<file path="config.mk">
export PLATFORM = asap7
export DESIGN_NAME = irq_dispatch_flat
export DESIGN_NICKNAME = d
export VERILOG_FILES = /design/src/rtl/irq_dispatch_pkg.sv /design/src/rtl/irq_dispatch_if.sv /design/src/rtl/irq_dispatch_prio_enc.sv /design/src/rtl/irq_dispatch.sv /design/src/flat_wrapper.sv
export SDC_FILE = /design/constraint.sdc
export NUM_CORES = 1
export LEC_CHECK = 0
export BUFFER_PORTS_ARGS = -buffer_cell BUFx2_ASAP7_75t_R
export CAP_MARGIN = 10
export CORE_UTILIZATION = 45
export CORNER = TC
export CTS_CLUSTER_SIZE = 12
export DETAILED_ROUTE_END_ITERATION = 7
export GPL_ROUTABILITY_DRIVEN = 0
export GPL_TIMING_DRIVEN = 1
export PLACE_DENSITY = 0.71
export SETUP_SLACK_MARGIN = 40.0
export SYNTH_ARGS = -nofsm -noshare
export SYNTH_HDL_FRONTEND = slang
export SYNTH_SLANG_ARGS = --single-unit
</file>
<file path="constraint.sdc">
# times in ps, capacitances in fF
create_clock -name clk -period 400 [get_ports clk]
set_clock_uncertainty 20 [all_clocks]
set_input_delay 80 -clock clk [delete_from_list [all_inputs] [get_ports clk]]
set_output_delay 80 -clock clk [all_outputs]
set_load 1 [all_outputs]
</file>
<file path="src/rtl/irq_dispatch_pkg.sv">
// irq_dispatch shared definitions: sizes, FSM encoding, config register map.
package irq_pkg;

  localparam int unsigned NUM_IRQ = 16;
  localparam int unsigned IRQ_W   = 4;

  typedef enum logic [1:0] {
    IDLE,
    ISSUE,
    WAIT,
    GAP
  } irq_state_e;

  localparam logic [1:0] CFG_MASK = 2'd0;
  localparam logic [1:0] CFG_EDGE = 2'd1;
  localparam logic [1:0] CFG_SET  = 2'd2;
  localparam logic [1:0] CFG_CLR  = 2'd3;

endpackage

</file>
<file path="src/rtl/irq_dispatch_if.sv">
// Issue/acknowledge link between the interrupt dispatcher (master) and the
// tile frontend (slave).
interface irq_dispatch_if;
  import irq_pkg::*;

  logic             irqload;
  logic [IRQ_W-1:0] irqnum;
  logic             irq_hold;
  logic             irq_ack;
  logic [IRQ_W-1:0] irq_ack_num;

  modport master (
    output irqload, irqnum,
    input  irq_hold, irq_ack, irq_ack_num
  );

  modport slave (
    input  irqload, irqnum,
    output irq_hold, irq_ack, irq_ack_num
  );

endinterface

</file>
<file path="src/rtl/irq_dispatch_prio_enc.sv">
// Fixed-priority encoder: lowest set index wins, bit 0 is highest priority.
module irq_prio_enc
  import irq_pkg::*;
(
  input  logic [NUM_IRQ-1:0] req_i,
  output logic               valid_o,
  output logic [IRQ_W-1:0]   idx_o
);

  // Scan upward and keep the first hit.
  always_comb begin
    valid_o = 1'b0;
    idx_o   = '0;
    for (int unsigned i = 0; i < NUM_IRQ; i++) begin
      if (req_i[i] && !valid_o) begin
        valid_o = 1'b1;
        idx_o   = IRQ_W'(i);
      end
    end
  end

endmodule

</file>
<file path="src/rtl/irq_dispatch.sv">
// Interrupt dispatcher: synchronises 16 lines, applies mask and edge/level
// mode, issues the highest-priority pending vector as a one-cycle irqload
// pulse and holds off until the matching ack plus a gap.
// Optional build macro IRQ_TIMEOUT_EN: re-arbitrate after TIMEOUT WAIT cycles.
module irq_dispatch
  import irq_pkg::*;
#(
  parameter int unsigned SYNC_STAGES = 2,
  parameter int unsigned GAP_CYCLES  = 4,
  parameter int unsigned RST_QUIET   = 5
`ifdef IRQ_TIMEOUT_EN
  , parameter int unsigned TIMEOUT   = 1023
`endif
) (
  input  logic               clk,
  input  logic               rst,
  input  logic [NUM_IRQ-1:0] irq_src,
  input  logic               cfg_we,
  input  logic [1:0]         cfg_addr,
  input  logic [NUM_IRQ-1:0] cfg_wdata,
  irq_dispatch_if.master     fe,
  output logic [NUM_IRQ-1:0] irq_pending,
  output logic               irq_busy
);

  localparam int unsigned GAP_W   = (GAP_CYCLES > 1) ? $clog2(GAP_CYCLES) : 1;
  localparam int unsigned QUIET_W = (RST_QUIET > 1) ? $clog2(RST_QUIET + 1) : 1;
`ifdef IRQ_TIMEOUT_EN
  localparam int unsigned TO_W    = (TIMEOUT > 1) ? $clog2(TIMEOUT) : 1;
`endif

  logic [SYNC_STAGES-1:0][NUM_IRQ-1:0] sync_q;
  logic [NUM_IRQ-1:0] s, s_dly_q, rise;
  logic [NUM_IRQ-1:0] mask_q, edge_q;
  logic [NUM_IRQ-1:0] pend_q, pend_d, set_v, clr_v;
  logic [NUM_IRQ-1:0] enabled;
  logic               enc_valid;
  logic [IRQ_W-1:0]   enc_idx;
  irq_state_e         state_q, state_d;
  logic [IRQ_W-1:0]   irqnum_q, irqnum_d;
  logic [GAP_W-1:0]   gap_q, gap_d;
  logic [QUIET_W-1:0] quiet_q;
  logic               ack_hit;
`ifdef IRQ_TIMEOUT_EN
  logic [TO_W-1:0]    to_q, to_d;
`endif

  assign s       = sync_q[SYNC_STAGES-1];
  assign rise    = s & ~s_dly_q;
  assign enabled = pend_q & mask_q;
  assign ack_hit = (state_q == WAIT) && fe.irq_ack && (fe.irq_ack_num == irqnum_q);

  irq_prio_enc u_prio (
    .req_i   (enabled),
    .valid_o (enc_valid),
    .idx_o   (enc_idx)
  );

  // Synchroniser chain plus one-cycle delayed copy for edge detection.
  always_ff @(posedge clk) begin
    if (rst) begin
      sync_q  <= '0;
      s_dly_q <= '0;
    end else begin
      sync_q[0] <= irq_src;
      for (int unsigned k = 1; k < SYNC_STAGES; k++) sync_q[k] <= sync_q[k-1];
      s_dly_q <= s;
    end
  end

  // Mask and edge-mode configuration registers.
  always_ff @(posedge clk) begin
    if (rst) begin
      mask_q <= '0;
      edge_q <= '0;
    end else if (cfg_we) begin
      if (cfg_addr == CFG_MASK) mask_q <= cfg_wdata;
      if (cfg_addr == CFG_EDGE) edge_q <= cfg_wdata;
    end
  end

  // Pending next-state: all set sources beat all clear sources.
  // The ack clear is keyed on the latched irqnum, not the mask, so a source
  // masked after issue is still retired by its ack.
  always_comb begin
    set_v = (edge_q & rise) | (~edge_q & s);
    clr_v = ~edge_q & ~s;
    if (cfg_we && cfg_addr == CFG_SET) set_v = set_v | cfg_wdata;
    if (cfg_we && cfg_addr == CFG_CLR) clr_v = clr_v | cfg_wdata;
    if (ack_hit) clr_v[irqnum_q] = clr_v[irqnum_q] | edge_q[irqnum_q];
    pend_d = set_v | (pend_q & ~clr_v);
  end

  // Pending register.
  always_ff @(posedge clk) begin
    if (rst) pend_q <= '0;
    else     pend_q <= pend_d;
  end

  // Post-reset quiet window counter.
  always_ff @(posedge clk) begin
    if (rst)                quiet_q <= QUIET_W'(RST_QUIET);
    else if (quiet_q != '0) quiet_q <= quiet_q - QUIET_W'(1);
  end

  // FSM next-state, vector latch and hold-off counters.
  always_comb begin
    state_d  = state_q;
    irqnum_d = irqnum_q;
    gap_d    = gap_q;
`ifdef IRQ_TIMEOUT_EN
    to_d     = to_q;
`endif
    case (state_q)
      IDLE: begin
        if (enc_valid && !fe.irq_hold && quiet_q == '0) begin
          irqnum_d = enc_idx;
          state_d  = ISSUE;
        end
      end
      ISSUE: begin
        state_d = WAIT;
`ifdef IRQ_TIMEOUT_EN
        to_d    = '0;
`endif
      end
      WAIT: begin
        if (ack_hit) begin
          state_d = GAP;
          gap_d   = GAP_W'(GAP_CYCLES - 1);
        end
`ifdef IRQ_TIMEOUT_EN
        else if (to_q == TO_W'(TIMEOUT - 1)) begin
          state_d = IDLE;
        end else begin
          to_d = to_q + TO_W'(1);
        end
`endif
      end
      GAP: begin
        if (gap_q == '0) state_d = IDLE;
        else             gap_d   = gap_q - GAP_W'(1);
      end
      default: state_d = IDLE;
    endcase
  end

  // FSM state and counter registers.
  always_ff @(posedge clk) begin
    if (rst) begin
      state_q  <= IDLE;
      irqnum_q <= '0;
      gap_q    <= '0;
`ifdef IRQ_TIMEOUT_EN
      to_q     <= '0;
`endif
    end else begin
      state_q  <= state_d;
      irqnum_q <= irqnum_d;
      gap_q    <= gap_d;
`ifdef IRQ_TIMEOUT_EN
      to_q     <= to_d;
`endif
    end
  end

  assign fe.irqload  = (state_q == ISSUE);
  assign fe.irqnum   = irqnum_q;
  assign irq_pending = pend_q;
  assign irq_busy    = (state_q != IDLE);

endmodule

</file>
<file path="src/flat_wrapper.sv">
// flat-port wrapper written by rule: the top's interface ports become plain ports
module irq_dispatch_flat import irq_pkg::*;
#(
  parameter int unsigned SYNC_STAGES = 2,
  parameter int unsigned GAP_CYCLES  = 4,
  parameter int unsigned RST_QUIET   = 5

)
  (clk, rst, irq_src, cfg_we, cfg_addr, cfg_wdata, irq_pending, irq_busy, fe_irqload, fe_irqnum, fe_irq_hold, fe_irq_ack, fe_irq_ack_num);
  irq_dispatch_if fe_i ();
  input  logic clk;
  input  logic rst;
  input  logic [NUM_IRQ-1:0] irq_src;
  input  logic cfg_we;
  input  logic [1:0] cfg_addr;
  input  logic [NUM_IRQ-1:0] cfg_wdata;
  output logic [NUM_IRQ-1:0] irq_pending;
  output logic irq_busy;
  output wire logic [$bits(fe_i.irqload)-1:0] fe_irqload;
  output wire logic [$bits(fe_i.irqnum)-1:0] fe_irqnum;
  input wire logic [$bits(fe_i.irq_hold)-1:0] fe_irq_hold;
  input wire logic [$bits(fe_i.irq_ack)-1:0] fe_irq_ack;
  input wire logic [$bits(fe_i.irq_ack_num)-1:0] fe_irq_ack_num;
  assign fe_irqload = fe_i.irqload;
  assign fe_irqnum = fe_i.irqnum;
  assign fe_i.irq_hold = fe_irq_hold;
  assign fe_i.irq_ack = fe_irq_ack;
  assign fe_i.irq_ack_num = fe_irq_ack_num;
  irq_dispatch #(.SYNC_STAGES(SYNC_STAGES), .GAP_CYCLES(GAP_CYCLES), .RST_QUIET(RST_QUIET)) u_core (.clk(clk), .rst(rst), .irq_src(irq_src), .cfg_we(cfg_we), .cfg_addr(cfg_addr), .cfg_wdata(cfg_wdata), .fe(fe_i), .irq_pending(irq_pending), .irq_busy(irq_busy));
endmodule
</file>
### After elaboration in Yosys (flattened, before gate mapping)

Cells that the tools add are included.

* output and inout bits: 22
* logic and storage cells: 137
* flip-flop bits (word level): 107
* bits of input ports: 43

* magnitude comparators: 2
* mux-type cells: 47
* reduce and logical (&&, ||, !) cells: 50
* add/sub/neg operators: 2
* equality and inequality tests: 11
* bitwise gates (word level): 15

Operators by type and width (count)
* 16-bit bitwise AND: 6
* 16-bit inverter: 4
* 16-bit bitwise OR: 4
* 4-bit two-way mux: 14
* 16-bit two-way mux: 3
* 1-bit logical AND: 22
* 1-bit two-way mux: 20
* 16-bit bitwise mux: 1
* 1-bit logical NOT: 16
* 1-bit binary-select mux with 4-bit select: 2
* 2-bit == test, second input constant: 4
* 2-bit two-way mux: 4
* 2-bit one-hot mux with 4 select lines: 1
* 2-bit logical NOT: 3
* 2-bit by 1-bit != test with 1-bit output, second input constant: 3
* 2-bit AND reduction: 3
* 3-bit AND reduction: 2
* 4-bit by 5-bit less-than comparator with 1-bit output, second input constant: 1
* 1-bit demux with 4-bit select: 1
* 2-bit by 1-bit == test with 1-bit output, second input constant: 2
* 4-bit == test: 1
* 4-bit by 1-bit >= comparator with 1-bit output, second input constant: 1
* 2-bit one-hot mux with 2 select lines: 1
* 2-bit nonzero test: 2
* other kinds (6): 6

### Longest topological paths before layout

Gate-level depths: netlist of the first run.

* depth after elaboration: 51
* depth in mapped cells: 8

### Modules after synthesis

A second synthesis of the first run with hierarchy kept.

* cell total of the unflattened synthesis: 505
* area, all modules: 68.774 um^2

By module, submodules not included
* irq_dispatch: area each 65.595 um^2, times used 1, cells an instance 470, seq. area each 31.201 um^2
* irq_prio_enc: area each 3.178 um^2, times used 1, cells an instance 35, seq. area each 0.000 um^2

### Worst setup path after synthesis of the first run

OpenSTA, ideal clock, no wires.

* path type: reg2reg
* start: reg u_core.pend_q[4], in the netlist u_core.irq_pending[4]
* end: reg u_core.irqnum_q[2], in the netlist u_core.fe.irqnum[2]
* library setup time: 20.3 ps
* arrival: 249.9 ps
* clock period less this slack: 290.2 ps
* data required time: 359.7 ps
* path slack: 109.8 ps
* cell stages (with the launch flop): 7
* path through: DFFHQNx1 > OA22x2 > AND4x1 > AND5x1 > AO21x1 > AO21x1 > AND3x1

* word-level cells in the longest chain between the ends: 39

RTL lines
* start, declared: RTL line irq_dispatch.sv:35 `logic [NUM_IRQ-1:0] pend_q, pend_d, set_v, clr_v;`
* start signal, assigned: RTL line irq_dispatch.sv:97 `else pend_q <= pend_d;`
* 16-bit bitwise AND (*): RTL line irq_dispatch.sv:50 `assign enabled = pend_q & mask_q;`
* 1-bit logical AND (*): RTL line irq_dispatch_prio_enc.sv:15 `if (req_i[i] && !valid_o) begin`
* 1-bit two-way mux: RTL line irq_dispatch_prio_enc.sv:15
* 1-bit logical NOT: RTL line irq_dispatch_prio_enc.sv:15
* 1-bit logical AND: RTL line irq_dispatch_prio_enc.sv:15
* 1-bit two-way mux: RTL line irq_dispatch_prio_enc.sv:15
* 1-bit logical NOT: RTL line irq_dispatch_prio_enc.sv:15
* 1-bit logical AND: RTL line irq_dispatch_prio_enc.sv:15
* (+22 left out)
* 1-bit logical NOT: RTL line irq_dispatch_prio_enc.sv:15
* 1-bit logical AND: RTL line irq_dispatch_prio_enc.sv:15
* 1-bit two-way mux: RTL line irq_dispatch_prio_enc.sv:15
* 1-bit logical NOT: RTL line irq_dispatch_prio_enc.sv:15
* 1-bit logical AND: RTL line irq_dispatch_prio_enc.sv:15
* 1-bit two-way mux: RTL line irq_dispatch_prio_enc.sv:15
* 1-bit logical AND (2 in series): RTL line irq_dispatch.sv:116 `if (enc_valid && !fe.irq_hold && quiet_q == '0) begin`
* 2-bit AND reduction (no source line)
* end signal, assigned: RTL line irq_dispatch.sv:159 `irqnum_q <= irqnum_d;`
* end, declared: RTL line irq_dispatch.sv:40 `logic [IRQ_W-1:0] irqnum_q, irqnum_d;`

Every way passes the cells marked *; elsewhere a longest branch is shown, timed or not.
A chain may end at the register's enable or synchronous reset.

### Final worst setup path of the first run

* start: reg u_core.irqnum_q[3], in the netlist u_core.fe.irqnum[3]
* end: out fe_irqnum[3]

RTL lines
* end, declared: RTL line flat_wrapper.sv:20 `output wire logic [$bits(fe_i.irqnum)-1:0] fe_irqnum;`

No word-level cell between the ends.

==> reports/metrics.csv, run 1 <==
metric,value,unit
Critical Path Start Type,flip-flop,
Total GRT Usage,7.679,%
crit path DAT,227,ps
worst path buffer plus inverter count,2,
share of cells above drive strength 1,37.66,%
area of the multi-input gates,29.04,um2
area delta synth->final,11.82,%
H-tree levels,3,
clk root buf,BUFx4,
Post-Syn Nets,513,
DP Cell Count,604,
Crit Path Max Fanout,7,
ANT cells,0,
total I/O pin count,65,
Combinational Power Share,11.2,%
share of power burned in registers,58.9,%
Final TNS setup,0,ps
yosys synthesis warning count,1,
"Setup violations, final",0,
Avg Vias per Cell,6.952,
CTS Buffer Depth,2,
largest stage delay on the critical path,85,ps
PwrDens,8036,nW/um2
Initial Utilization,45.75,%
period utilisation layout,81.79,%
number of global-route vias before repair,4114,
floorplan row count,44,
antenna-violating nets left,0,
CTS Hold Bufs,0,
total power,582.9,uW
"commonest non-fill, non-tap cells in the layout","DFFHQNx1, BUFx2, INVx1",
static leakage,0.06267,uW
Detailed Routing Iterations Pass 1,4,
"CTS clk-pin slew, worst paths",29,ps
sequential-to-total area share from yosys stat,48.10,%
Routed WL,1.193,mm
die extent in x,14.01,um
CP Cell Sequence,INVx1 > BUFx2,
fmax,3057,MHz
DRC Markers,0,
Finished Layout Cells,619,
count of state elements after synthesis,107,
WS Path Type,flip-flop to primary output,
FF/Latch Area,31.20,um2
Iter 0 DRT Violations,125,
"Gates resized, CTS repair",0,
NumNets Final,570,
Mapped Cells,470,
Max Cap Viol,0,
maximum vdd drop,0.002432,V
minimum clock period,327.2,ps
Clock power frac,29.9,%
Int Power,443.3,uW
CTS Buf Count,9,
synthesized area per cell,0.1380,um2
Post-synth ARST share,0,%
total core area,141.8,um2
"leading cell type in the layout, fill and taps excluded",DFFHQNx1,
crit end category,primary output,
TritonCTS clock tree,done,
unrepaired setup endpoints after global routing,false,
PortBufs,64,
mapped cell area,64.87,um2
Die Y-Extent,14.01,um
Worst-Skew Late Latency,67,ps
Switching Share,23.94,%
Slew @ Worst Pin,153.1,ps
DR WL/cell,1.927,um
worst path required time,300,ps
Crit-path slowest cell,DFFHQNx1,
Synth Flop Type,DFFHQNx1,
first-pass GRT wire length,1.905,mm
relative slew slack,52.15,%
full die area,196.2,um2
"Slew Viols, Final",0,
"Setup Fix Bufs, Post-CTS",0,
Switch Pwr,139.6,uW
dpl hpwl,841.2,um
Fill cells,751,
via count,4303,
GRT overflow,0,
PnR worst setup slack,72.85,ps
status,completed,
clk sink count,107,
hold slack,8.031,ps
Final Hold Vio Count,0,
Worst path top cell family by delay,flip-flops,
Hold Path Class,primary input to flip-flop,
post-synth cell types,32,
pin count of the biggest net entering global routing,40,
Setup WS pre-CTS,82.90,ps
[layer usage]
metal / vias up / wire length [um] / GRT usage (%) / share of wire, %
M1: 1711 / - / - / -
M2: 2300 / 469 / 17.11 / 39
M3: 238 / 566 / 14.86 / 47
M4: 54 / 106 / 2.440 / 8.9
M5: 0 / 50 / 3.226 / 4.2
M6: 0 / 0 / 0 / 0
M7: - / 0 / 0 / 0
[power groups by stage]
| stage | logic (uW) | registers [uW] | clock network (uW) |
|---|---|---|---|
| 2_1_floorplan | 48.3 | 355 | 0 |
| 3_3_place_gp | 64.8 | 356 | 0 |
| 3_5_place_dp | 65.5 | 357 | 0 |
| 4_1_cts | 65.7 | 343 | 177 |
| 5_1_grt | 69.2 | 344 | 186 |
| 6_report | 65.3 | 343 | 174 |
[path summary, 6_finish.rpt]
path / from / to / slack [ps] / cells past startpoint
max: u_core.fe.irqnum[3] / fe_irqnum[3] / 73 / 2
min: irq_src[13] / u_core.sync_q[13] / 8 / 2
max reg2reg: u_core.fe.irqnum[3] / u_core.irq_pending[1] / 93 / 6
min reg2reg: u_core.sync_q[10] / u_core.s[10] / 23 / 1
[state kept, by name, summed over array words and instances, names as in the netlist]
signal              flops
u_core.gap_q            2
u_core.s_dly_q         16
u_core.mask_q          16
u_core.quiet_q          3
u_core.fe.irqnum        4
u_core.edge_q          16
u_core.state_q          2
u_core.sync_q          16
u_core.s               16
u_core.irq_pending     16
[Yosys cell counts, types with 2 or more instances]
library cell	instances	share of area [%]
OA211x2	42	7.6
OR5x1	2	0.36
AO21x1	16	2.2
AND3x1	7	0.94
BUFx3	3	0.40
AND5x1	2	0.36
NAND2x1	44	5.9
DFFHQNx1	107	48
AO221x1	20	4.5
OA21x2	27	4.2
AOI22x1	5	1.1
AND2x2	26	3.5
NOR2x1	38	5.1
AO32x1	5	0.90
XOR2x1	3	0.81
OR3x1	5	0.67
OR4x1	6	0.94
OR2x2	10	1.3
INVx1	62	4.2
OAI21x1	2	0.36
BUFx2	19	2.1
AOI21x1	4	0.72
OA22x2	6	1.3
[area by class of cell]
type,instances,area share [%]
timing repair buffer,70,7.236
sequential,107,43.02
multi-input combinational,277,40.04
inverter,62,3.759
tap,88,3.538
clock buffer,15,2.412
[stage by stage]
step / cell area, um2 / utilization, %
4_1_cts: 72.54 / 51.16
5_1_grt: 72.54 / 51.16
2_1_floorplan: 64.87 / -
6_report: 72.54 / 51.16
3_3_place_gp: 70.79 / 49.93
3_5_place_dp: 70.79 / 49.93
[kinds of logic (layout without fill, tap and decap cells)]
kind of cell              count (synthesis)  count (layout)  share of synthesized area, %
AOI/OAI and AO/OA                       130             130                         23.60
xor gates and xnor gates                  4               4                         1.056
buffers and inverters                    86             147                         7.125
DFF                                     107             107                         48.10
and+or+nand+nor                         143             143                         20.12
Note: power is estimated with default switching activity, not from simulation.
==> run 2: changes to the inputs <==
--- a/config.mk
+++ b/config.mk
@@ -13,7 +13,7 @@
 export DETAILED_ROUTE_END_ITERATION = 7
 export GPL_ROUTABILITY_DRIVEN = 0
 export GPL_TIMING_DRIVEN = 1
-export PLACE_DENSITY = 0.71
+export PLACE_DENSITY = 0.74
 export SETUP_SLACK_MARGIN = 40.0
 export SYNTH_ARGS = -nofsm -noshare
 export SYNTH_HDL_FRONTEND = slang
==> constraint.sdc (replaced) <==
# times in ps, capacitances in fF
create_clock -name clk -period 270 [get_ports clk]
set_clock_uncertainty 20 [all_clocks]
set_input_delay 54 -clock clk [delete_from_list [all_inputs] [get_ports clk]]
set_output_delay 54 -clock clk [all_outputs]
set_load 1 [all_outputs]
==> run 2 against run 1 <==
Wire length rose by 11%. Sequential power rose by 47%. Non-clock buffer count is 110 higher. Critical endpoint is now u_core.irq_pending[3]. The flow now finishes with violations (negative setup slack). First-iteration DRC count grew 44%. Count of clock-buffer cells in the layout unchanged.
==> reports/metrics.csv, run 2 (synthesis gave the netlist of run 1 again) <==
metric,value,unit,change
Switch Pwr,218.8,uW,+57%
"commonest non-fill, non-tap cells in the layout","DFFHQNx1, BUFx2, BUFx3",,
ANT cells,0,,unchanged
Initial Utilization,45.75,%,unchanged
status,"complete, but fails checks",,
DP Cell Count,640,,+6.0%
Hold Path Stages,3,,+1
total core area,141.8,um2,unchanged
PortBufs,64,,unchanged
Avg Vias per Cell,6.576,,-5.4%
Worst path top cell family by delay,simple AND/OR/NAND/NOR gates,,
pin count of the biggest net entering global routing,63,,+57%
fin util,58.72,%,+7.6 points
Max Cap Viol,0,,unchanged
total I/O pin count,65,,unchanged
"Setup violations, final",7,,+7
CTS Buf Count,9,,unchanged
Clock power frac,27.0,%,-2.9 points
CP Cell Sequence,BUFx3 > XOR2x1 > AND3x4 > NAND3x2 > OR3x1 > OR3x1 > AO32x1,,
number of global-route vias before repair,4693,,+14%
largest stage delay on the critical path,59,ps,-26 ps
Crit Path Max Fanout,6,,-1
Critical Path Start Type,flip-flop,,
Int Power,663.1,uW,+50%
Placed Area,74.47,um2,+5.2%
relative slew slack,72.52,%,+20 points
NumNets Final,681,,+19%
design area,83.25,um2,+15%
area delta synth->final,28.34,%,
"leading cell type in the layout, fill and taps excluded",DFFHQNx1,,
crit end category,flip-flop,,
first-pass GRT wire length,2.139,mm,+12%
worst path required time,315,ps,+15 ps
Total GRT Usage,8.568,%,+0.89 points
worst path buffer plus inverter count,1,,-1
H-tree levels,3,,unchanged
share of power burned in registers,57.3,%,-1.6 points
hold slack,4.534,ps,-3.496 ps
Die Y-Extent,14.01,um,unchanged
die extent in x,14.01,um,unchanged
static leakage,0.08188,uW,+31%
share of cells above drive strength 1,51.79,%,+14 points
full die area,196.2,um2,unchanged
minimum clock period,275.8,ps,
Slew @ Worst Pin,87.93,ps,-65.18 ps
Final Hold Vio Count,0,,unchanged
stages on the worst setup path,7,,+5
PnR worst setup slack,-5.752,ps,-78.60 ps
antenna-violating nets left,0,,unchanged
Crit-path slowest cell,DFFHQNx1,,
WS Path Type,flip-flop to flip-flop,,
Routed WL,1.321,mm,+11%
DRC Markers,0,,unchanged
DR WL/cell,1.807,um,-6.2%
fmax,3626,MHz,
dpl hpwl,887.2,um,+5.5%
period utilisation layout,102.1,%,
Combinational Power Share,15.8,%,+4.6 points
PwrDens,10590,nW/um2,+32%
floorplan row count,44,,unchanged
clk root buf,BUFx4,,
Reg2Reg Depth,7,,+1
"Slew Viols, Final",0,,unchanged
Detailed Routing Iterations Pass 1,4,,unchanged
CTS Buffer Depth,2,,unchanged
violated checks,negative setup slack,,
Setup WS pre-CTS,-7.145,ps,-90.05 ps
TritonCTS clock tree,done,,
GRT overflow,0,,unchanged
Worst-Skew Late Latency,67,ps,about the same
Hold Path Class,primary input to flip-flop,,
Finished Layout Cells,731,,+18%
"most used cell, CP",OR3x1,,
via count,4807,,+12%
maximum vdd drop,0.002763,V,+14%
Switching Share,24.80,%,+0.86 points
crit path DAT,320,ps,+93 ps
unrepaired setup endpoints after global routing,true,,
Iter 0 DRT Violations,180,,+44%
clk sink count,107,,unchanged
"CTS clk-pin slew, worst paths",29,ps,about the same
[run 2: changes by cell type in the layout (fill, tap and decap cells not counted), moves of 4 or more]
| cell | before | now |
|---|---|---|
| BUFx6f | 1 | 11 |
| INVx1 | 61 | 45 |
| BUFx2 | 65 | 93 |
| INVx2 | 1 | 13 |
| BUFx3 | 5 | 78 |
| INVx4 | 0 | 4 |
[run 2: area by class of cell]
cell class              count  area [um2]
clock buffers              15       1.487
multi-input cells         278       29.66
clock inverters             1     0.07290
fillers                   685       58.52
flip-flops and latches    107       31.20
inverters                  62       3.076
repair buffers            180       15.19
well taps                  88       2.566
[run 2: power by group through the flow]
stage               sequential (uW)  clock, uW  combinational (uW)
floorplan                       526          0                72.0
global placement                525          0                 112
detailed placement              525          0                 113
CTS                             505        240                 136
global route                    506        254                 146
finish                          505        238                 139
[run 2: worst min-delay path, cell delays in order]
cell,delay [ps]
BUFx2,15
AOI211x1,9
OA211x2,30
[run 2: path summary, 6_finish.rpt]
check | slack (ps) | endpoint | from
min | 5 | u_core.state_q[0] | fe_irq_hold
max reg2reg | -6 | u_core.irq_pending[3] | u_core.fe.irqnum[1]
min reg2reg | 28 | u_core.s[2] | u_core.sync_q[2]
max | -6 | u_core.irq_pending[3] | u_core.fe.irqnum[1]
[run 2: timing repair]
action                                 in CTS  in global routing
cloned                                      1                  0
setup buffers                              20                  6
endpoints found under the hold margin      37                  8
hold buffers                               44                  4
pin swaps                                  12                  9
resized for setup                          47                  9
setup endpoints to repair                  44                 44
[run 2: metrics by stage]
stage / setup TNS (ps) / power [uW]
floorplan: -15.68 / 597.7
global placement: -14.41 / 636.8
detailed placement: -30.52 / 638.7
CTS: -7.406 / 881.6
global route: -98.46 / 906.7
finish: -25.43 / 882.0
[run 2: metal layers]
metal | track usage [%] | vias up | wire length (um)
M7 | 0 | - | 0
M2 | 17.91 | 2555 | 489
M1 | - | 1936 | -
M4 | 3.314 | 54 | 128
M3 | 17.75 | 260 | 657
M6 | 0 | 0 | 0
M5 | 2.716 | 2 | 46
